This design was run with modified .lib files in place of the original ASAP7 PDK's. Gate delays, capacitances and power were changed (see the excerpt below), so these are not the results of the original ASAP7. The PDK's .lef, .gds and wire RC files are unchanged.

## src/rtl/lsu_pkg.sv

```systemverilog
// Shared constants for the load/store sequencer: funct3 codes, mutator commands,
// FSM states and the request legality check.
package lsu_pkg;

    localparam logic [2:0] F3_B  = 3'b000;
    localparam logic [2:0] F3_H  = 3'b001;
    localparam logic [2:0] F3_W  = 3'b010;
    localparam logic [2:0] F3_BU = 3'b100;
    localparam logic [2:0] F3_HU = 3'b101;

    localparam logic [2:0] CMD_WORD    = 3'b000;
    localparam logic [2:0] CMD_ZERO    = 3'b001;
    localparam logic [2:0] CMD_HALF_LO = 3'b010;
    localparam logic [2:0] CMD_HALF_HI = 3'b011;
    localparam logic [2:0] CMD_BYTE0   = 3'b100;

    typedef enum logic [1:0] {
        ST_IDLE   = 2'd0,
        ST_ACCESS = 2'd1,
        ST_RESP   = 2'd2
    } state_e;

    // True when the request must be answered with an error and no memory access.
    function automatic logic req_is_bad(input logic we, input logic [2:0] f3,
                                        input logic [1:0] addr_lo);
        logic illegal;
        logic misaligned;
        illegal    = we ? (f3 > F3_W) : (f3 == 3'b011 || f3 == 3'b110 || f3 == 3'b111);
        misaligned = (f3[1:0] == 2'b01 && addr_lo[0]) || (f3[1:0] == 2'b10 && addr_lo != 2'b00);
        return illegal || misaligned;
    endfunction

endpackage

```

## src/rtl/lsu_sequencer_if.sv

```systemverilog
// Bundle of core request, memory port, mutator and response signals.
// The sequencer uses the slave modport; the core/memory environment uses master.
interface lsu_sequencer_if #(
    parameter int ADDR_W = 32
) ();
    logic              req_valid;
    logic              req_ready;
    logic              req_we;
    logic [2:0]        req_funct3;
    logic [ADDR_W-1:0] req_addr;
    logic [31:0]       req_wdata;

    logic              mem_req;
    logic              mem_we;
    logic [ADDR_W-1:0] mem_addr;
    logic [3:0]        mem_be;
    logic [31:0]       mem_wdata;
    logic              mem_ack;
    logic [31:0]       mem_rdata;

    logic [2:0]        mut_command;
    logic [31:0]       mut_data;
    logic [31:0]       mut_q;

    logic              resp_valid;
    logic [31:0]       resp_rdata;
    logic              resp_err;

    modport slave (
        input  req_valid, req_we, req_funct3, req_addr, req_wdata,
        input  mem_ack, mem_rdata, mut_q,
        output req_ready, mem_req, mem_we, mem_addr, mem_be, mem_wdata,
        output mut_command, mut_data, resp_valid, resp_rdata, resp_err
    );

    modport master (
        output req_valid, req_we, req_funct3, req_addr, req_wdata,
        output mem_ack, mem_rdata, mut_q,
        input  req_ready, mem_req, mem_we, mem_addr, mem_be, mem_wdata,
        input  mut_command, mut_data, resp_valid, resp_rdata, resp_err
    );
endinterface

```

## src/rtl/lsu_store_align.sv

```systemverilog
// Combinational lane steering: byte enables, replicated store data and the
// mutator command for a load, derived from funct3 and the low address bits.
module lsu_store_align
    import lsu_pkg::*;
(
    input  logic        we_i,
    input  logic [2:0]  funct3_i,
    input  logic [1:0]  addr_lo_i,
    input  logic [31:0] wdata_i,
    output logic [3:0]  be_o,
    output logic [31:0] wdata_o,
    output logic [2:0]  cmd_o
);

    // NOTE: every output gets a default first so no path through the cases infers a latch.
    always_comb begin
        be_o    = 4'b1111;
        wdata_o = wdata_i;
        cmd_o   = CMD_WORD;
        if (we_i) begin
            cmd_o = CMD_ZERO;
            case (funct3_i[1:0])
                2'b00: begin
                    be_o    = 4'b0001 << addr_lo_i;
                    wdata_o = {4{wdata_i[7:0]}};
                end
                2'b01: begin
                    be_o    = addr_lo_i[1] ? 4'b1100 : 4'b0011;
                    wdata_o = {2{wdata_i[15:0]}};
                end
                default: ;
            endcase
        end else begin
            case (funct3_i[1:0])
                2'b00:   cmd_o = {CMD_BYTE0[2], addr_lo_i};
                2'b01:   cmd_o = addr_lo_i[1] ? CMD_HALF_HI : CMD_HALF_LO;
                default: ;
            endcase
        end
    end

endmodule

```

## src/rtl/lsu_sequencer.sv

```systemverilog
// Load/store sequencer: one request at a time, single word access with req/ack,
// load data returned through the external mutator. Optional macro LSU_TIMEOUT_EN
// bounds the wait for mem_ack to TIMEOUT_CYCLES cycles.
module lsu_sequencer
    import lsu_pkg::*;
#(
    parameter int ADDR_W         = 32,
    parameter int TIMEOUT_CYCLES = 256
) (
    input  logic clk,
    input  logic rst,
    lsu_sequencer_if.slave bus
);

    if (TIMEOUT_CYCLES < 1) begin : g_bad_timeout
        $error("TIMEOUT_CYCLES must be at least 1");
    end

    state_e            state_q, state_d;
    logic              we_q, we_d;
    logic [2:0]        f3_q, f3_d;
    logic              err_q, err_d;
    logic [ADDR_W-1:0] addr_q, addr_d;
    logic [3:0]        be_q, be_d;
    logic [31:0]       wdata_q, wdata_d;
    logic [2:0]        cmd_q, cmd_d;
    logic [31:0]       mdata_q, mdata_d;

    logic [3:0]        al_be;
    logic [31:0]       al_wdata;
    logic [2:0]        al_cmd;
    logic              bad_req;
    logic              timed_out;

    lsu_store_align u_align (
        .we_i      (bus.req_we),
        .funct3_i  (bus.req_funct3),
        .addr_lo_i (bus.req_addr[1:0]),
        .wdata_i   (bus.req_wdata),
        .be_o      (al_be),
        .wdata_o   (al_wdata),
        .cmd_o     (al_cmd)
    );

    assign bad_req = req_is_bad(bus.req_we, bus.req_funct3, bus.req_addr[1:0]);

`ifdef LSU_TIMEOUT_EN
    localparam int CNT_W = $clog2(TIMEOUT_CYCLES + 1);
    logic [CNT_W-1:0] cnt_q, cnt_d;

    always_comb begin
        cnt_d = '0;
        if (state_q == ST_ACCESS) cnt_d = cnt_q + 1'b1;
    end

    always_ff @(posedge clk or posedge rst) begin
        if (rst) cnt_q <= '0;
        else     cnt_q <= cnt_d;
    end

    // cnt_q counts completed ACCESS cycles, so mem_req stays up exactly TIMEOUT_CYCLES cycles.
    assign timed_out = (cnt_q == CNT_W'(TIMEOUT_CYCLES - 1));
`else
    assign timed_out = 1'b0;
`endif

    always_comb begin
        state_d = state_q;
        we_d    = we_q;
        f3_d    = f3_q;
        err_d   = err_q;
        addr_d  = addr_q;
        be_d    = be_q;
        wdata_d = wdata_q;
        cmd_d   = cmd_q;
        mdata_d = mdata_q;
        case (state_q)
            ST_IDLE: begin
                if (bus.req_valid) begin
                    we_d  = bus.req_we;
                    f3_d  = bus.req_funct3;
                    err_d = bad_req;
                    if (bad_req) begin
                        cmd_d   = CMD_ZERO;
                        state_d = ST_RESP;
                    end else begin
                        cmd_d   = al_cmd;
                        addr_d  = {bus.req_addr[ADDR_W-1:2], 2'b00};
                        be_d    = al_be;
                        wdata_d = al_wdata;
                        state_d = ST_ACCESS;
                    end
                end
            end
            ST_ACCESS: begin
                if (bus.mem_ack) begin
                    mdata_d = bus.mem_rdata;
                    state_d = ST_RESP;
                end else if (timed_out) begin
                    err_d   = 1'b1;
                    state_d = ST_RESP;
                end
            end
            ST_RESP: state_d = ST_IDLE;
            default: state_d = ST_IDLE;
        endcase
    end

    // NOTE: sequential state uses non-blocking assignments so every register samples pre-edge values.
    always_ff @(posedge clk or posedge rst) begin
        if (rst) begin
            state_q <= ST_IDLE;
            we_q    <= 1'b0;
            f3_q    <= 3'b000;
            err_q   <= 1'b0;
            addr_q  <= '0;
            be_q    <= 4'b0000;
            wdata_q <= 32'h0;
            cmd_q   <= CMD_ZERO;
            mdata_q <= 32'h0;
        end else begin
            state_q <= state_d;
            we_q    <= we_d;
            f3_q    <= f3_d;
            err_q   <= err_d;
            addr_q  <= addr_d;
            be_q    <= be_d;
            wdata_q <= wdata_d;
            cmd_q   <= cmd_d;
            mdata_q <= mdata_d;
        end
    end

    // Strobes decode straight from the state so an async reset drops mem_req at once.
    assign bus.req_ready   = (state_q == ST_IDLE);
    assign bus.mem_req     = (state_q == ST_ACCESS);
    assign bus.mem_we      = (state_q == ST_ACCESS) && we_q;
    assign bus.mem_addr    = addr_q;
    assign bus.mem_be      = be_q;
    assign bus.mem_wdata   = wdata_q;
    assign bus.mut_command = cmd_q;
    assign bus.mut_data    = mdata_q;
    assign bus.resp_valid  = (state_q == ST_RESP);
    assign bus.resp_err    = (state_q == ST_RESP) && err_q;

    always_comb begin
        bus.resp_rdata = 32'h0;
        if (state_q == ST_RESP && !err_q && !we_q) begin
            case (f3_q)
                F3_B:    bus.resp_rdata = {{24{bus.mut_q[7]}}, bus.mut_q[7:0]};
                F3_H:    bus.resp_rdata = {{16{bus.mut_q[15]}}, bus.mut_q[15:0]};
                default: bus.resp_rdata = bus.mut_q;
            endcase
        end
    end

endmodule
```

## src/flat_wrapper.sv

```systemverilog
// flat-port wrapper written by rule: the top's interface ports become plain ports
module lsu_sequencer_flat import lsu_pkg::*;
#(
    parameter int ADDR_W         = 32,
    parameter int TIMEOUT_CYCLES = 256
)
  (clk, rst, bus_req_valid, bus_req_we, bus_req_funct3, bus_req_addr, bus_req_wdata, bus_mem_ack, bus_mem_rdata, bus_mut_q, bus_req_ready, bus_mem_req, bus_mem_we, bus_mem_addr, bus_mem_be, bus_mem_wdata, bus_mut_command, bus_mut_data, bus_resp_valid, bus_resp_rdata, bus_resp_err);
  lsu_sequencer_if #(.ADDR_W(ADDR_W)) bus_i ();
  input  logic clk;
  input  logic rst;
  input wire logic [$bits(bus_i.req_valid)-1:0] bus_req_valid;
  input wire logic [$bits(bus_i.req_we)-1:0] bus_req_we;
  input wire logic [$bits(bus_i.req_funct3)-1:0] bus_req_funct3;
  input wire logic [$bits(bus_i.req_addr)-1:0] bus_req_addr;
  input wire logic [$bits(bus_i.req_wdata)-1:0] bus_req_wdata;
  input wire logic [$bits(bus_i.mem_ack)-1:0] bus_mem_ack;
  input wire logic [$bits(bus_i.mem_rdata)-1:0] bus_mem_rdata;
  input wire logic [$bits(bus_i.mut_q)-1:0] bus_mut_q;
  output wire logic [$bits(bus_i.req_ready)-1:0] bus_req_ready;
  output wire logic [$bits(bus_i.mem_req)-1:0] bus_mem_req;
  output wire logic [$bits(bus_i.mem_we)-1:0] bus_mem_we;
  output wire logic [$bits(bus_i.mem_addr)-1:0] bus_mem_addr;
  output wire logic [$bits(bus_i.mem_be)-1:0] bus_mem_be;
  output wire logic [$bits(bus_i.mem_wdata)-1:0] bus_mem_wdata;
  output wire logic [$bits(bus_i.mut_command)-1:0] bus_mut_command;
  output wire logic [$bits(bus_i.mut_data)-1:0] bus_mut_data;
  output wire logic [$bits(bus_i.resp_valid)-1:0] bus_resp_valid;
  output wire logic [$bits(bus_i.resp_rdata)-1:0] bus_resp_rdata;
  output wire logic [$bits(bus_i.resp_err)-1:0] bus_resp_err;
  assign bus_i.req_valid = bus_req_valid;
  assign bus_i.req_we = bus_req_we;
  assign bus_i.req_funct3 = bus_req_funct3;
  assign bus_i.req_addr = bus_req_addr;
  assign bus_i.req_wdata = bus_req_wdata;
  assign bus_i.mem_ack = bus_mem_ack;
  assign bus_i.mem_rdata = bus_mem_rdata;
  assign bus_i.mut_q = bus_mut_q;
  assign bus_req_ready = bus_i.req_ready;
  assign bus_mem_req = bus_i.mem_req;
  assign bus_mem_we = bus_i.mem_we;
  assign bus_mem_addr = bus_i.mem_addr;
  assign bus_mem_be = bus_i.mem_be;
  assign bus_mem_wdata = bus_i.mem_wdata;
  assign bus_mut_command = bus_i.mut_command;
  assign bus_mut_data = bus_i.mut_data;
  assign bus_resp_valid = bus_i.resp_valid;
  assign bus_resp_rdata = bus_i.resp_rdata;
  assign bus_resp_err = bus_i.resp_err;
  lsu_sequencer #(.ADDR_W(ADDR_W), .TIMEOUT_CYCLES(TIMEOUT_CYCLES)) u_core (.clk(clk), .rst(rst), .bus(bus_i));
endmodule
```

## config.mk

```make
export PLATFORM = asap7
export DESIGN_NAME = lsu_sequencer_flat
export DESIGN_NICKNAME = d
export VERILOG_FILES = /design/src/rtl/lsu_pkg.sv /design/src/rtl/lsu_sequencer_if.sv /design/src/rtl/lsu_store_align.sv /design/src/rtl/lsu_sequencer.sv /design/src/flat_wrapper.sv
export SDC_FILE = /design/constraint.sdc
export NUM_CORES = 1
export LEC_CHECK = 0
export BUFFER_PORTS_ARGS = -buffer_cell BUFx2_ASAP7_75t_R
export CORE_MARGIN = 1.2
export CORE_UTILIZATION = 54
export CORNER = WC
export CTS_CLUSTER_SIZE = 40
export DETAILED_ROUTE_END_ITERATION = 16
export PLACE_DENSITY_LB_ADDON = 0.15
export RECOVER_POWER = 50
export SLEW_MARGIN = 20
export SYNTH_ARGS = -nofsm -noshare
export SYNTH_HDL_FRONTEND = slang
export SYNTH_HIERARCHICAL = 1
export SYNTH_MINIMUM_KEEP_SIZE = 0
export SYNTH_SLANG_ARGS = --single-unit
export WC_NLDM_LIB_FILES = /design/modified/asap7sc7p5t_AO_RVT_SS_nldm_211120.lib /design/modified/asap7sc7p5t_INVBUF_RVT_SS_nldm_220122.lib /design/modified/asap7sc7p5t_OA_RVT_SS_nldm_211120.lib /design/modified/asap7sc7p5t_SIMPLE_RVT_SS_nldm_211120.lib /design/modified/asap7sc7p5t_SEQ_RVT_SS_nldm_220123.lib
```

## constraint.sdc

```tcl
# times in ps, capacitances in fF
create_clock -name clk -period 3370 [get_ports clk]
set_clock_uncertainty 20 [all_clocks]
set_input_delay 0 -clock clk [delete_from_list [all_inputs] [get_ports clk]]
set_output_delay 0 -clock clk [all_outputs]
set_load 2 [all_outputs]
```

## asap7_excerpts/config.mk

```make
# From asap7/config.mk (excerpt)
# A value set with ?= is a default, which the design's own settings replace.
export DONT_USE_CELLS          = *x1p*_ASAP7* *xp*_ASAP7*
export DONT_USE_CELLS          += SDF* ICG*
export IO_PLACER_H             ?= M4
export IO_PLACER_V             ?= M5
export PLACE_DENSITY ?= 0.60
export MIN_ROUTING_LAYER       ?= M2
export MIN_CLK_ROUTING_LAYER   ?= M4
export MAX_ROUTING_LAYER       ?= M7
```

## asap7_excerpts/tech.lef

```lef
# From asap7/lef/asap7_tech_1x_201209.lef (excerpt)
LAYER M1
  TYPE ROUTING ;
  DIRECTION VERTICAL ;
  PITCH 0.036 ;
  WIDTH 0.018 ;
END M1
LAYER M2
  TYPE ROUTING ;
  DIRECTION HORIZONTAL ;
  WIDTH 0.018 ;
  PITCH 0.045 0.036 ;
END M2
LAYER M3
  TYPE ROUTING ;
  DIRECTION VERTICAL ;
  PITCH 0.036 ;
  WIDTH 0.018 ;
END M3
LAYER M4
  TYPE ROUTING ;
  DIRECTION HORIZONTAL ;
  PITCH 0.048 ;
  WIDTH 0.024 ;
END M4
LAYER M5
  TYPE ROUTING ;
  DIRECTION VERTICAL ;
  PITCH 0.048 ;
  WIDTH 0.024 ;
END M5
LAYER M6
  TYPE ROUTING ;
  DIRECTION HORIZONTAL ;
  PITCH 0.064 ;
  WIDTH 0.032 ;
END M6
LAYER M7
  TYPE ROUTING ;
  DIRECTION VERTICAL ;
  PITCH 0.064 ;
  WIDTH 0.032 ;
  TYPE ROUTING ;
  DIRECTION VERTICAL ;
END M7
# From asap7/lef/asap7sc7p5t_28_R_1x_220121a.lef (excerpt)
SITE asap7sc7p5t
  CLASS CORE ;
  SIZE 0.054 BY 0.270 ;
END asap7sc7p5t
```

## asap7_excerpts/setRC.tcl

```tcl
# From asap7/setRC.tcl (excerpt)
# kohm/um and fF/um, for estimates until the routed wires are extracted.
set_layer_rc -layer M2 -resistance 4.62311E-02 -capacitance 1.84542E-01
set_layer_rc -layer M3 -resistance 3.63251E-02 -capacitance 1.53955E-01
set_layer_rc -layer M4 -resistance 2.03083E-02 -capacitance 1.89434E-01
set_layer_rc -layer M5 -resistance 1.93005E-02 -capacitance 1.71593E-01
set_layer_rc -layer M6 -resistance 1.18619E-02 -capacitance 1.76146E-01
set_layer_rc -layer M7 -resistance 1.25311E-02 -capacitance 1.47030E-01
set_wire_rc -signal -resistance 3.23151E-02 -capacitance 1.73323E-01
set_wire_rc -clock -resistance 5.13971E-02 -capacitance 1.44549E-01
```

## asap7_excerpts/modified/cells.lib

```liberty
/* Modified .lib (not the original ASAP7 values) */
/* An excerpt, not the whole library; the values are the modified ones that the flow read. It holds,
   for a selection of cell families, the type with the most total area after synthesis of the first
   run. Some cells of the worst setup path after synthesis of the first run are included. Delay
   tables are given for some arcs of that path, cut to the rows and columns near its slews and
   loads. Where several tables fit an arc's edges, the slowest sets its delay; tables that set no
   delay on this path are left out. The other tables are samples, cut to their first index points.
   All files have the units and conditions of the first. Other cells, attributes and tables are
   omitted. */
/* /design/modified/asap7sc7p5t_AO_RVT_SS_nldm_211120.lib (modified) */
library (asap7sc7p5t_AO_RVT_SS_nldm_211120) {
  delay_model : table_lookup;
  capacitive_load_unit (1,ff);
  leakage_power_unit : "1pW";
  time_unit : "1ps";
  voltage_unit : "1V";
  nom_voltage : 0.63;
  lu_table_template (delay_template_7x7_x1) {
    variable_1 : input_net_transition;
    variable_2 : total_output_net_capacitance;
  }
  cell (AO21x1_ASAP7_75t_R) {
    area : 0.08748;
    leakage_power () {
      value : 1579.61;
    }
    pin (Y) {
      direction : output;
      function : "(A1 * A2) + (B)";
      timing () {
        related_pin : "A1";
        timing_sense : positive_unate;
        timing_type : combinational;
        cell_rise (delay_template_7x7_x1) {
          index_1 ("5, 10, 20");
          index_2 ("0.72, 1.44");
          values ( \
            "26.9834, 32.7253", \
            "28.3643, 34.1096", \
            "31.035, 36.7428" \
          );
        }
      }
    }
    pin (A1) {
      direction : input;
      capacitance : 0.483636;
      rise_capacitance : 0.483636;
      fall_capacitance : 0.476636;
    }
    pin (A2) {
      direction : input;
      capacitance : 0.496557;
      rise_capacitance : 0.496333;
      fall_capacitance : 0.496557;
    }
    pin (B) {
      direction : input;
      capacitance : 0.497393;
      rise_capacitance : 0.493821;
      fall_capacitance : 0.497393;
    }
  }
}
/* /design/modified/asap7sc7p5t_INVBUF_RVT_SS_nldm_220122.lib (modified) */
library (asap7sc7p5t_INVBUF_RVT_SS_nldm_211120) {
  lu_table_template (delay_template_7x7_x1) {
    variable_1 : input_net_transition;
    variable_2 : total_output_net_capacitance;
  }
  cell (BUFx2_ASAP7_75t_R) {
    area : 0.0729;
    leakage_power () {
      value : 2112.21;
    }
    pin (Y) {
      direction : output;
      function : "A";
    }
    pin (A) {
      direction : input;
      capacitance : 0.52676;
      rise_capacitance : 0.52676;
      fall_capacitance : 0.52663;
    }
  }
  cell (BUFx3_ASAP7_75t_R) {
    area : 0.08748;
    pin (Y) {
      direction : output;
      function : "A";
      timing () {
        related_pin : "A";
        timing_sense : positive_unate;
        timing_type : combinational;
        cell_fall (delay_template_7x7_x1) {
          index_1 ("20, 40");
          index_2 ("2.88, 5.76, 11.52");
          values ( \
            "36.8239, 43.0434, 54.0442", \
            "44.4436, 50.6866, 61.6828" \
          );
        }
      }
    }
    pin (A) {
      direction : input;
      capacitance : 0.611215;
      rise_capacitance : 0.611162;
      fall_capacitance : 0.611215;
    }
  }
  cell (INVx1_ASAP7_75t_R) {
    area : 0.04374;
    leakage_power () {
      value : 608.156;
    }
    pin (Y) {
      direction : output;
      function : "!A";
      timing () {
        related_pin : "A";
        timing_sense : negative_unate;
        timing_type : combinational;
        cell_fall (delay_template_7x7_x1) {
          index_1 ("20, 40, 80");
          index_2 ("1.44, 2.88");
          values ( \
            "23.8232, 33.477", \
            "32.4762, 44.0554", \
            "44.5118, 60.7584" \
          );
        }
      }
    }
    pin (A) {
      direction : input;
      capacitance : 0.497739;
      rise_capacitance : 0.497739;
      fall_capacitance : 0.497176;
    }
  }
}
/* /design/modified/asap7sc7p5t_OA_RVT_SS_nldm_211120.lib (modified) */
library (asap7sc7p5t_OA_RVT_SS_nldm_211120) {
  lu_table_template (delay_template_7x7_x1) {
    variable_1 : input_net_transition;
    variable_2 : total_output_net_capacitance;
  }
  power_lut_template (power_template_7x7_x1) {
    variable_1 : input_transition_time;
    variable_2 : total_output_net_capacitance;
  }
  cell (OA21x2_ASAP7_75t_R) {
    area : 0.10206;
    leakage_power () {
      value : 2894.99;
    }
    pin (Y) {
      direction : output;
      function : "(A1 * B) + (A2 * B)";
      timing () {
        related_pin : "B";
        timing_sense : positive_unate;
        timing_type : combinational;
        when : "(A1 * !A2)";
        cell_rise (delay_template_7x7_x1) {
          index_1 ("20, 40, 80");
          index_2 ("1.44, 2.88, 5.76");
          values ( \
            "28.5428, 33.2358, 41.4441", \
            "32.5519, 37.2421, 45.4491", \
            "39.2377, 44.0646, 52.423" \
          );
        }
      }
      internal_power () {
        related_pin : "B";
        when : "(!A1 * A2)";
        rise_power (power_template_7x7_x1) {
          index_1 ("5, 10");
          index_2 ("1.44, 2.88");
          values ( \
            "0.0853455, 0.0890946", \
            "0.0841514, 0.0877684" \
          );
        }
      }
    }
    pin (A1) {
      direction : input;
      capacitance : 0.574566;
      rise_capacitance : 0.569331;
      fall_capacitance : 0.574566;
    }
    pin (A2) {
      direction : input;
      capacitance : 0.608075;
      rise_capacitance : 0.608075;
      fall_capacitance : 0.607202;
    }
    pin (B) {
      direction : input;
      capacitance : 0.595401;
      rise_capacitance : 0.595401;
      fall_capacitance : 0.588613;
    }
  }
}
/* /design/modified/asap7sc7p5t_SIMPLE_RVT_SS_nldm_211120.lib (modified) */
library (asap7sc7p5t_SIMPLE_RVT_SS_nldm_211120) {
  lu_table_template (delay_template_7x7_x1) {
    variable_1 : input_net_transition;
    variable_2 : total_output_net_capacitance;
  }
  power_lut_template (power_template_7x7_x1) {
    variable_1 : input_transition_time;
    variable_2 : total_output_net_capacitance;
  }
  cell (AND2x2_ASAP7_75t_R) {
    area : 0.08748;
    leakage_power () {
      value : 2552.06;
    }
    pin (Y) {
      direction : output;
      function : "(A * B)";
      timing () {
        related_pin : "A";
        timing_sense : positive_unate;
        timing_type : combinational;
        cell_rise (delay_template_7x7_x1) {
          index_1 ("5, 10");
          index_2 ("1.44, 2.88, 5.76");
          values ( \
            "22.382, 26.8698, 34.7742", \
            "23.5098, 27.9955, 35.9054" \
          );
        }
      }
    }
    pin (A) {
      direction : input;
      capacitance : 0.411696;
      rise_capacitance : 0.411696;
      fall_capacitance : 0.402182;
    }
    pin (B) {
      direction : input;
      capacitance : 0.451157;
      rise_capacitance : 0.450697;
      fall_capacitance : 0.451157;
    }
  }
  cell (NAND2x1_ASAP7_75t_R) {
    area : 0.08748;
    leakage_power () {
      value : 611.94;
    }
    pin (Y) {
      direction : output;
      function : "(!A) + (!B)";
      timing () {
        related_pin : "B";
        timing_sense : negative_unate;
        timing_type : combinational;
        cell_rise (delay_template_7x7_x1) {
          index_1 ("10, 20, 40");
          index_2 ("0.72, 1.44, 2.88");
          values ( \
            "12.0065, 16.2654, 24.3921", \
            "15.0913, 19.1949, 27.4055", \
            "19.8707, 25.2734, 33.7313" \
          );
        }
      }
      internal_power () {
        related_pin : "B";
        rise_power (power_template_7x7_x1) {
          index_1 ("5, 10, 20");
          index_2 ("0.72, 1.44, 2.88");
          values ( \
            "0.086707, 0.0894191, 0.091392", \
            "0.083146, 0.0865418, 0.0888938", \
            "0.0803807, 0.0822125, 0.0856414" \
          );
        }
      }
    }
    pin (A) {
      direction : input;
      capacitance : 0.832409;
      rise_capacitance : 0.832409;
      fall_capacitance : 0.803178;
    }
    pin (B) {
      direction : input;
      capacitance : 0.832;
      rise_capacitance : 0.831917;
      fall_capacitance : 0.832;
    }
  }
  cell (NOR2x1_ASAP7_75t_R) {
    area : 0.08748;
    leakage_power () {
      value : 1568.93;
    }
    pin (Y) {
      direction : output;
      function : "(!A * !B)";
      timing () {
        related_pin : "A";
        timing_sense : negative_unate;
        timing_type : combinational;
        cell_rise (delay_template_7x7_x1) {
          index_1 ("5, 10");
          index_2 ("0.72, 1.44, 2.88");
          values ( \
            "11.853, 15.8056, 23.6245", \
            "13.2403, 17.2222, 25.0732" \
          );
        }
      }
    }
    pin (A) {
      direction : input;
      capacitance : 0.883793;
      rise_capacitance : 0.858306;
      fall_capacitance : 0.883793;
    }
    pin (B) {
      direction : input;
      capacitance : 0.898315;
      rise_capacitance : 0.898315;
      fall_capacitance : 0.896695;
    }
  }
  cell (OR2x2_ASAP7_75t_R) {
    area : 0.08748;
    leakage_power () {
      value : 1068.67;
    }
    pin (Y) {
      direction : output;
      function : "(A) + (B)";
    }
    pin (A) {
      direction : input;
      capacitance : 0.577101;
      rise_capacitance : 0.566864;
      fall_capacitance : 0.577101;
    }
    pin (B) {
      direction : input;
      capacitance : 0.593922;
      rise_capacitance : 0.593922;
      fall_capacitance : 0.592694;
    }
  }
  cell (OR3x1_ASAP7_75t_R) {
    area : 0.08748;
    pin (Y) {
      direction : output;
      function : "(A) + (B) + (C)";
      timing () {
        related_pin : "A";
        timing_sense : positive_unate;
        timing_type : combinational;
        cell_fall (delay_template_7x7_x1) {
          index_1 ("40, 80");
          index_2 ("0.72, 1.44");
          values ( \
            "68.2786, 75.9655", \
            "81.4622, 89.7973" \
          );
        }
      }
    }
    pin (A) {
      direction : input;
      capacitance : 0.669998;
      rise_capacitance : 0.669998;
      fall_capacitance : 0.669096;
    }
    pin (B) {
      direction : input;
      capacitance : 0.623302;
      rise_capacitance : 0.615257;
      fall_capacitance : 0.623302;
    }
    pin (C) {
      direction : input;
      capacitance : 0.623937;
      rise_capacitance : 0.613038;
      fall_capacitance : 0.623937;
    }
  }
  cell (TIEHIx1_ASAP7_75t_R) {
    area : 0.04374;
    leakage_power () {
      value : 0.733538;
    }
    pin (H) {
      direction : output;
      function : "1";
    }
  }
}
/* /design/modified/asap7sc7p5t_SEQ_RVT_SS_nldm_220123.lib (modified) */
library (asap7sc7p5t_SEQ_RVT_SS_nldm_220123) {
  lu_table_template (delay_template_7x7) {
    variable_1 : input_net_transition;
    variable_2 : total_output_net_capacitance;
  }
  power_lut_template (passive_power_template_7x1) {
    variable_1 : input_transition_time;
  }
  cell (DFFASRHQNx1_ASAP7_75t_R) {
    area : 0.37908;
    leakage_power () {
      value : 3483.82;
    }
    pin (QN) {
      direction : output;
      function : "IQN";
      timing () {
        related_pin : "CLK";
        timing_sense : non_unate;
        timing_type : rising_edge;
        cell_rise (delay_template_7x7) {
          index_1 ("5, 10");
          index_2 ("0.72, 1.44, 2.88, 5.76");
          values ( \
            "67.87, 75.1877, 87.322, 107.405", \
            "69.5278, 76.8587, 88.9895, 109.072" \
          );
        }
      }
    }
    pin (CLK) {
      direction : input;
      capacitance : 0.533798;
      rise_capacitance : 0.533798;
      fall_capacitance : 0.533077;
      internal_power () {
        when : "(!D * !RESETN * !SETN * !QN)";
        rise_power (passive_power_template_7x1) {
          index_1 ("5, 10, 20");
          values ( \
            "0.14222, 0.141166, 0.139498" \
          );
        }
      }
    }
    pin (D) {
      direction : input;
      capacitance : 0.649208;
      rise_capacitance : 0.649208;
      fall_capacitance : 0.641682;
    }
    pin (RESETN) {
      direction : input;
      capacitance : 0.865951;
      rise_capacitance : 0.865951;
      fall_capacitance : 0.862311;
    }
    pin (SETN) {
      direction : input;
      capacitance : 1.26248;
      rise_capacitance : 1.26248;
      fall_capacitance : 1.26186;
    }
    ff (IQN,IQNN) {
      clear : "!SETN";
      clocked_on : "CLK";
      next_state : "!D";
      preset : "!RESETN";
    }
  }
}
```

Results with the modified .lib:
# --- The excerpt's cells in the synthesized netlist of the first run ---
synth_cells_by_type:
  columns: ["cell", "n", "total_area_um2"]
  rows:
  - ["DFFASRHQNx1", 108, 40.941]
  - ["OA21x2", 126, 12.860]
  - ["NAND2x1", 107, 9.360]
  - ["INVx1", 110, 4.811]
  - ["AND2x2", 46, 4.024]
  - ["AO21x1", 38, 3.324]
  - ["BUFx2", 27, 1.968]
  - ["BUFx3", 10, 0.875]
  - ["NOR2x1", 3, 0.262]
  - ["OR2x2", 2, 0.175]
  - ["OR3x1", 2, 0.175]
  - ["TIEHIx1", 1, 0.044]
  - ["types not in the excerpt (17)", 54, 6.692]
  - ["all cells", 634, 85.512]

# --- Worst setup path after synthesis of the first run, arc by arc ---
# OpenSTA, ideal clock, no wires.
synth_path_start:
  path_kind: "flip-flop to flip-flop"
  launch_clk_at_ps: 0.0
synth_arcs:
  columns: ["cell", "arc", "edge_in_out", "input_slew_ps", "output_load_fF", "arc_delay_ps", "out_arrival_ps"]
  rows:
  - ["DFFASRHQNx1", "CLK to QN", "rise to rise", 0.0, 1.99, 78.2, 78.2]
  - ["INVx1", "A to Y", "rise to fall", 44.6, 2.11, 39.5, 117.7]
  - ["OR3x1", "A to Y", "fall to fall", 42.9, 1.14, 73.7, 191.4]
  - ["BUFx3", "A to Y", "fall to fall", 32.7, 6.96, 50.2, 241.6]
  - ["BUFx3", "A to Y", "fall to fall", 33.5, 8.32, 53.1, 294.7]
  - ["NAND2x1", "B to Y", "fall to rise", 38.2, 0.60, 18.5, 313.2]
  - ["OA21x2", "B to Y", "rise to rise", 22.1, 0.65, 26.4, 339.6]
synth_path_end:
  arrival_ps: 339.6
  t_required_ps: 3319.7
  setup_slack_ps: 2980.2

Results with the modified .lib:
==> results of run 1 <==
cells in the final DEF (no fill, tap or decap), drive strengths merged:
cell       count
CKINVDC        1
OA211          1
OAI21          3
AOI22          2
TIEHI        108
NAND2        107
AND3          13
TIELO          2
NAND3          1
BUF          711
INV          116
OR4            1
AO22           2
OA21         126
OR2            2
AND2          46
AND4           9
NOR2           3
AO21          46
AO221          1
OR3            3
DFFASRHQN    108
layout make-up:
class                      instances  area, µm²  share of cell area (%)
clock buffer                      11       1.44                    1.02
clock inverter                     5      0.816                   0.576
inverter                         112       4.96                    3.50
multi-input combinational        366       34.6                    24.4
sequential                       108       40.9                    28.9
tap                               92       2.68                    1.89
tie                              110       4.81                    3.40
timing repair buffer             700       51.4                    36.3
worst max-delay path: cells and delay by family (launching register included):
kind	cells	cell delay (ps)
AO/OA/AOI/OAI	2	183
buffers and inverters	2	195
flip-flops	1	126
AND/OR/NAND/NOR	1	103
power by group through the flow:
stage	Sequential [mW]	Combinational [mW]	Clock, mW
after detailed placement	0.0398	0.0472	0
after floorplan	0.0390	0.0341	0
after global routing	0.0410	0.0641	0.0174
after CTS	0.0394	0.0548	0.0165
final	0.0405	0.0615	0.0168
after global placement	0.0398	0.0465	0
logic make-up (layout without fill, tap and decap cells):
| logic type | after synthesis | in the layout |
|---|---|---|
| DFF | 108 | 108 |
| other | 2 | 110 |
| buffers and inverters | 158 | 828 |
| AOI/OAI and AO/OA | 181 | 181 |
| and+or+nand+nor | 185 | 185 |
registers in the layout, indices dropped and copies added (netlist names):
name / cells
u_core/bus.mem_wdata: 32
u_core/bus.mut_data: 32
u_core/bus.mem_addr: 30
u_core/bus.mem_be: 4
u_core/bus.mut_command: 3
u_core/f3_q: 3
u_core/state_q: 2
u_core/err_q: 1
u_core/we_q: 1
stage by stage:
stage	setup WS (ps)	instance area (µm²)	hold WS, ps	std cells
global route	2680	142	-0.412	1504
CTS	2713	127	-84.9	1304
detailed placement	2751	109	1.98	1068
finish	2692	142	5.20	1504
floorplan	2262	90.2	-28.0	742
global placement	2755	108	2.37	1066
per-layer routing:
layer / vias to the layer above / share of wire [%]
M7: - / 0
M6: 0 / 0
M5: 2 / 6.2
M4: 208 / 14
M3: 1177 / 53
M2: 4942 / 27
M1: 3406 / -
worst paths after layout:
kind	slack, ps	depth (start not counted)	from	endpoint
min	5	6	bus_mem_rdata[21]	u_core/bus.mut_data[21]$_DFFE_PP0P_
max	2692	5	u_core/state_q[0]$_DFFE_PP0P_	u_core/bus.mem_wdata[6]$_DFFE_PP0P_
min reg2reg	60	1	u_core/bus.mut_command[0]$_DFFE_PP1P_	u_core/bus.mut_command[0]$_DFFE_PP1P_
max in group asynchronous	2808	9	rst	u_core/bus.mut_command[0]$_DFFE_PP1P_
min in group asynchronous	51	7	rst	u_core/bus.mem_addr[27]$_DFFE_PP0P_
max reg2reg	2692	5	u_core/state_q[0]$_DFFE_PP0P_	u_core/bus.mem_wdata[6]$_DFFE_PP0P_
==> results.yml, run 1 <==
synthesis:
  synth_common_cells: "126 x OA21x2, 110 x INVx1, 108 x DFFASRHQNx1"
  synthAdderAreaFrac_pct: 0
  yosysMostFrequentCell: "OA21x2"
  synthesis.area_um2: 85.5
  ys_ff_latch: 108
  synth_comb_area_leader: "compound AO/OA/AOI/OAI gates"
  netlist_top_cells_area: "DFFASRHQNx1 48%, OA21x2 15%, NAND2x1 11%"
  synth_simple_gate_area_share_pct: 19.2
  synth.distinct_cells: 29
  synth_seq_area_share_pct: 47.9
  synth.top_cell.area_share_pct: 47.9
  ys.flop_type: "DFFASRHQNx1"
  synth_compound_area_share_pct: 21.2
  synth_cells: 634
  synth-xor-area-share_pct: 0
  synth_largest_area_cell: "DFFASRHQNx1"
  synthArstFlopShare_pct: 100
  synth_warnings: 34
  avgSynthCellArea_um2: 0.135
sta:
  rsz0062_at_grt: "no"
  setup_violations: 0
  hold_viol: 0
  tns_ps: 0
  worstMarginPinSlew_ps: 324
  fin_crit_sh_pct: 20.1
  fmax_ghz: 1.47
  layout_min_cycle_time_ps: 678
  maxSlewViolCount: 37
  slew_headroom_pct: -1.10
grt:
  globalRouteOverflowTotal: 0
  m4_usage_pct: 4.96
  grt_max_degree: 78
  grtUsageTotal_pct: 12.9
  grt_pass1_wl_mm: 3.76
  grt_util_m2_pct: 26.7
  grt_pass1_vias: 7573
  m3_usage_pct: 26.2
  top_usage_layer: "M2"
floorplanning:
  die_w_um: 15.0
  row_count: 46
  start_util_pct: 55.0
  io_pins: 276
  core_um2: 156
  die_y_um: 15.0
  dieArea_um2: 224
final_layout:
  utilization_pct: 91.0
  fill_cells: 520
  antenna_cells: 0
  nets: 1543
  area_growth_pct: 65.7
  drive_gt1_share_pct: 64.0
critical_path:
  cpPeakStageDelay_ps: 164
  cp.required_ps: 3440
  cp-start-kind: "flip-flop"
  worstSetupPathType: "flip-flop to flip-flop"
  worstPathCellList: "NAND3x1 > AO21x2 > BUFx5 > OA21x2 > BUFx2"
  crit_fanout: 77
  cp-end-kind: "flip-flop"
  cpMaxStageDelayCell: "BUFx5"
  cp_data_arrival_time_ps: 748
routing:
  firstDrtPassIters: 4
  wl_mm: 3.26
  wl_m3_mm: 1.72
  drt_iter0_drc: 268
  vias: 9735
  m4_length_um: 455
  viasPerCell: 6.47
  wire_per_inst_um: 2.17
  wirelength_m2_um: 880
  ant_nets: 0
  drc_errors: 0
pwr:
  p_switching_uw: 56.6
  p_leak_nw: 1580
  power_frac_comb_pct: 51.8
  p_total_uw: 119
  ir_drop_v: 0.000361
  pwr-share-seq_pct: 34.1
  cellPowerDensity_nw_per_um2: 839
  clkPwrFrac_pct: 14.1
  p_int_uw: 60.6
  switching_share_pct: 47.7
clock_network:
  numCtsBuffers: 9
  ctsResizeCount: 0
  cts.sinks: 108
  h-tree-depth: 3
  hold_buffers: 220
  clk_latency_ps: 117
  tritoncts: "done"
  cts_setup_buffers: 0
  clk_pin_slew_worst_paths_ps: 64
  cts-root-to-sink-buffers: 2
  clockRootBuffer: "BUFx4"
outcome:
  status: "finished with violations"
  violations: "slew limit"
place:
  numPortBuffers: 273
  dp_hpwl_mm: 1.59
  place_congestion: 0.555
min_path:
  hold_class: "primary input to flip-flop"
run:
  max-cap-violations: 0
Power figures use the tool's default switching activity.
==> run 2, diff against run 1 <==
- ABC_AREA: not set -> 1
- CORE_UTILIZATION: 54 -> 53
- clock period: 3370 -> 630 ps (I/O delays scaled with it)
Results with the modified .lib:
==> run 2 against run 1 <==
The flow still finishes with violations (slew limit). Combinational power increased to 5.9 times the previous value. Sequential share of layout area decreased by 4.2 points. Sequential power increased to 4.9 times the previous value. Synthesized area increased by 22%. Critical path depth increased by 1. Cell area increased by 17%. Via count increased by 4.8%. Non-clock buffer count increased by 66. Routed wire length decreased by 0.89%.
==> results.yml, run 2 <==
grt:
  grt_util_m2_pct: 25.3
  m3_usage_pct: 25.3
  grt_max_degree: 78
  m4_usage_pct: 4.31
  globalRouteOverflowTotal: 0
  grtUsageTotal_pct: 12.1
  grt_pass1_vias: 8550
  top_usage_layer: "M2"
  grt_pass1_wl_mm: 4.21
floorplanning:
  start_util_pct: 54.2
  die_y_um: 16.4
  die_w_um: 16.4
  row_count: 51
  dieArea_um2: 270
  io_pins: 276
  core_um2: 193
pwr:
  p_switching_uw: 346
  cellPowerDensity_nw_per_um2: 3930
  pwr-share-seq_pct: 30.3
  power_frac_comb_pct: 56.0
  p_int_uw: 303
  ir_drop_v: 0.00190
  switching_share_pct: 53.2
  p_leak_nw: 1700
  clkPwrFrac_pct: 13.7
synthesis:
  synth_seq_area_share_pct: 39.2
  synth_common_cells: "159 x NAND2x1, 116 x INVx1, 108 x DFFASRHQNx1"
  avgSynthCellArea_um2: 0.141
  synth_warnings: 34
  ys_ff_latch: 108
  synth_largest_area_cell: "DFFASRHQNx1"
  synthArstFlopShare_pct: 100
  synth.distinct_cells: 29
  synth_cells: 743
  ys.flop_type: "DFFASRHQNx1"
  netlist_top_cells_area: "DFFASRHQNx1 39%, NAND3x1 14%, NAND2x1 13%"
  yosysMostFrequentCell: "NAND2x1"
  synthesis.area_um2: 104
  synth.top_cell.area_share_pct: 39.2
final_layout:
  area_growth_pct: 58.6
  layout_common_cells: "758 x BUFx2, 159 x NAND2x1, 116 x INVx1"
  fill_cells: 759
  drive_gt1_share_pct: 53.7
  ff_latch_area_um2: 40.9
  nets: 1706
  antenna_cells: 0
  layout.cells.most_common: "BUFx2"
  multiInputGateArea_um2: 51.6
critical_path:
  cp-startpoint: "u_core/state_q[0]$_DFFE_PP0P_"
  reg2reg_to: "u_core/bus.mem_wdata[31]$_DFFE_PP0P_"
  crit_path_end: "bus_resp_rdata[10]"
  worstPathCellList: "INVx3 > NOR2x2 > NAND3x2 > INVx5 > OA21x2 > BUFx2"
  r2r_slack_ps: 90
  cp_data_arrival_time_ps: 533
  cp-end-kind: "output pin"
  cpPeakStageDelay_ps: 123
  r2r_cells: 7
  cp.required_ps: 610
  cpMaxStageDelayCell: "DFFASRHQNx1"
  r2r_start: "u_core/state_q[0]$_DFFE_PP0P_"
  cp-start-kind: "flip-flop"
  worstSetupPathType: "flip-flop to output pin"
  crit_fanout: 17
place:
  dp_slack_ps: 211
  place_congestion: 0.549
  dp_hpwl_mm: 1.79
  numPortBuffers: 273
sta:
  worstMarginPinSlew_ps: 496
  rsz0062_at_grt: "no"
  hold_viol: 0
  layout_min_cycle_time_ps: 553
  setup_violations: 0
  fin_crit_sh_pct: 87.7
  fmax_ghz: 1.81
  maxSlewViolCount: 91
  slew_headroom_pct: -54.8
  timing.final.ws_setup_ps: 77.3
  tns_ps: 0
outcome:
  violations: "slew limit"
  status: "finished with violations"
clock_network:
  clockRootBuffer: "BUFx4"
  h-tree-depth: 3
  clk_pin_slew_worst_paths_ps: 63
  cts.sinks: 108
  tritoncts: "done"
  numCtsBuffers: 9
  clk_latency_ps: 114
  cts_setup_buffers: 0
  cts-root-to-sink-buffers: 2
min_path:
  hold_class: "primary input to flip-flop"
routing:
  wire_per_inst_um: 1.93
  ant_nets: 0
  drt_iter0_drc: 267
  wl_mm: 3.23
  viasPerCell: 6.08
  drc_errors: 0
  vias: 10198
  firstDrtPassIters: 6
run:
  max-cap-violations: 0
==> run 2: repair_timing <==
item | in CTS | in global routing
hold buffers | 243 | 238
gates resized for setup | 0 | 0
hold endpoints to repair | 163 | 153
==> run 2: area by class of cell <==
cell class	instances	area share (%)
Multi-Input combinational cell	451	31.2
Timing Repair Buffer	766	34.3
Inverter	124	3.49
Sequential cell	108	24.7
Tie cell	110	2.90
Clock inverter	6	0.924
Tap cell	102	1.80
Clock buffer	10	0.713
==> run 2: per-layer routing <==
metal,part of all wire (%),routed length (µm)
M7,0.15,5
M6,0,0
M5,5.8,187
M4,11,343
M3,53,1700
M2,31,994
==> run 2: how the worst min path moves through the flow <==
stage	depth (start not counted)	to	startpoint
after CTS	3	u_core/bus.mem_addr[26]$_DFFE_PP0P_	bus_req_addr[26]
final	7	u_core/bus.mem_addr[19]$_DFFE_PP0P_	bus_req_addr[19]
after detailed placement	2	u_core/state_q[0]$_DFFE_PP0P_	bus_mem_ack
after global placement	2	u_core/state_q[0]$_DFFE_PP0P_	bus_mem_ack
after floorplan	1	u_core/state_q[0]$_DFFE_PP0P_	bus_mem_ack
after global routing	7	u_core/bus.mem_addr[19]$_DFFE_PP0P_	bus_req_addr[19]
==> run 2: cells by family (layout without fill, tap and decap cells) <==
group           Yosys count  count (layout)  synth area share (%)
compound gates          157             157                  17.1
buf+inv                 182             906                  11.3
flops                   108             108                  39.2
other cells               2             110                0.0838
simple gates            294             294                  32.4
==> run 2: worst max-delay path, delay by kind of cell (launching register included) <==
kind                   cells  cell delay [ps]
buffers and inverters      3              152
flip-flops                 1              123
AO/OA/AOI/OAI              1               38
AND/OR/NAND/NOR            2              100
==> run 2: power by group through the flow <==
| stage | logic, mW | clock network, mW | registers, mW |
|---|---|---|---|
| floorplan | 0.216 | 0 | 0.193 |
| global placement | 0.291 | 0 | 0.196 |
| detailed placement | 0.295 | 0 | 0.198 |
| CTS | 0.332 | 0.0899 | 0.194 |
| global route | 0.386 | 0.0945 | 0.200 |
| finish | 0.365 | 0.0891 | 0.197 |
==> run 2: stage by stage <==
step	cell area (µm²)	std cells	hold slack [ps]	util, %	power [mW]
3_3_place_gp	127	1177	3.50	66.0	0.488
4_1_cts	148	1438	-112	76.8	0.616
5_1_grt	166	1677	-0.175	86.0	0.681
6_report	166	1677	6.26	86.0	0.651
2_1_floorplan	109	851	-27.8	-	0.410
3_5_place_dp	128	1179	2.80	66.2	0.492
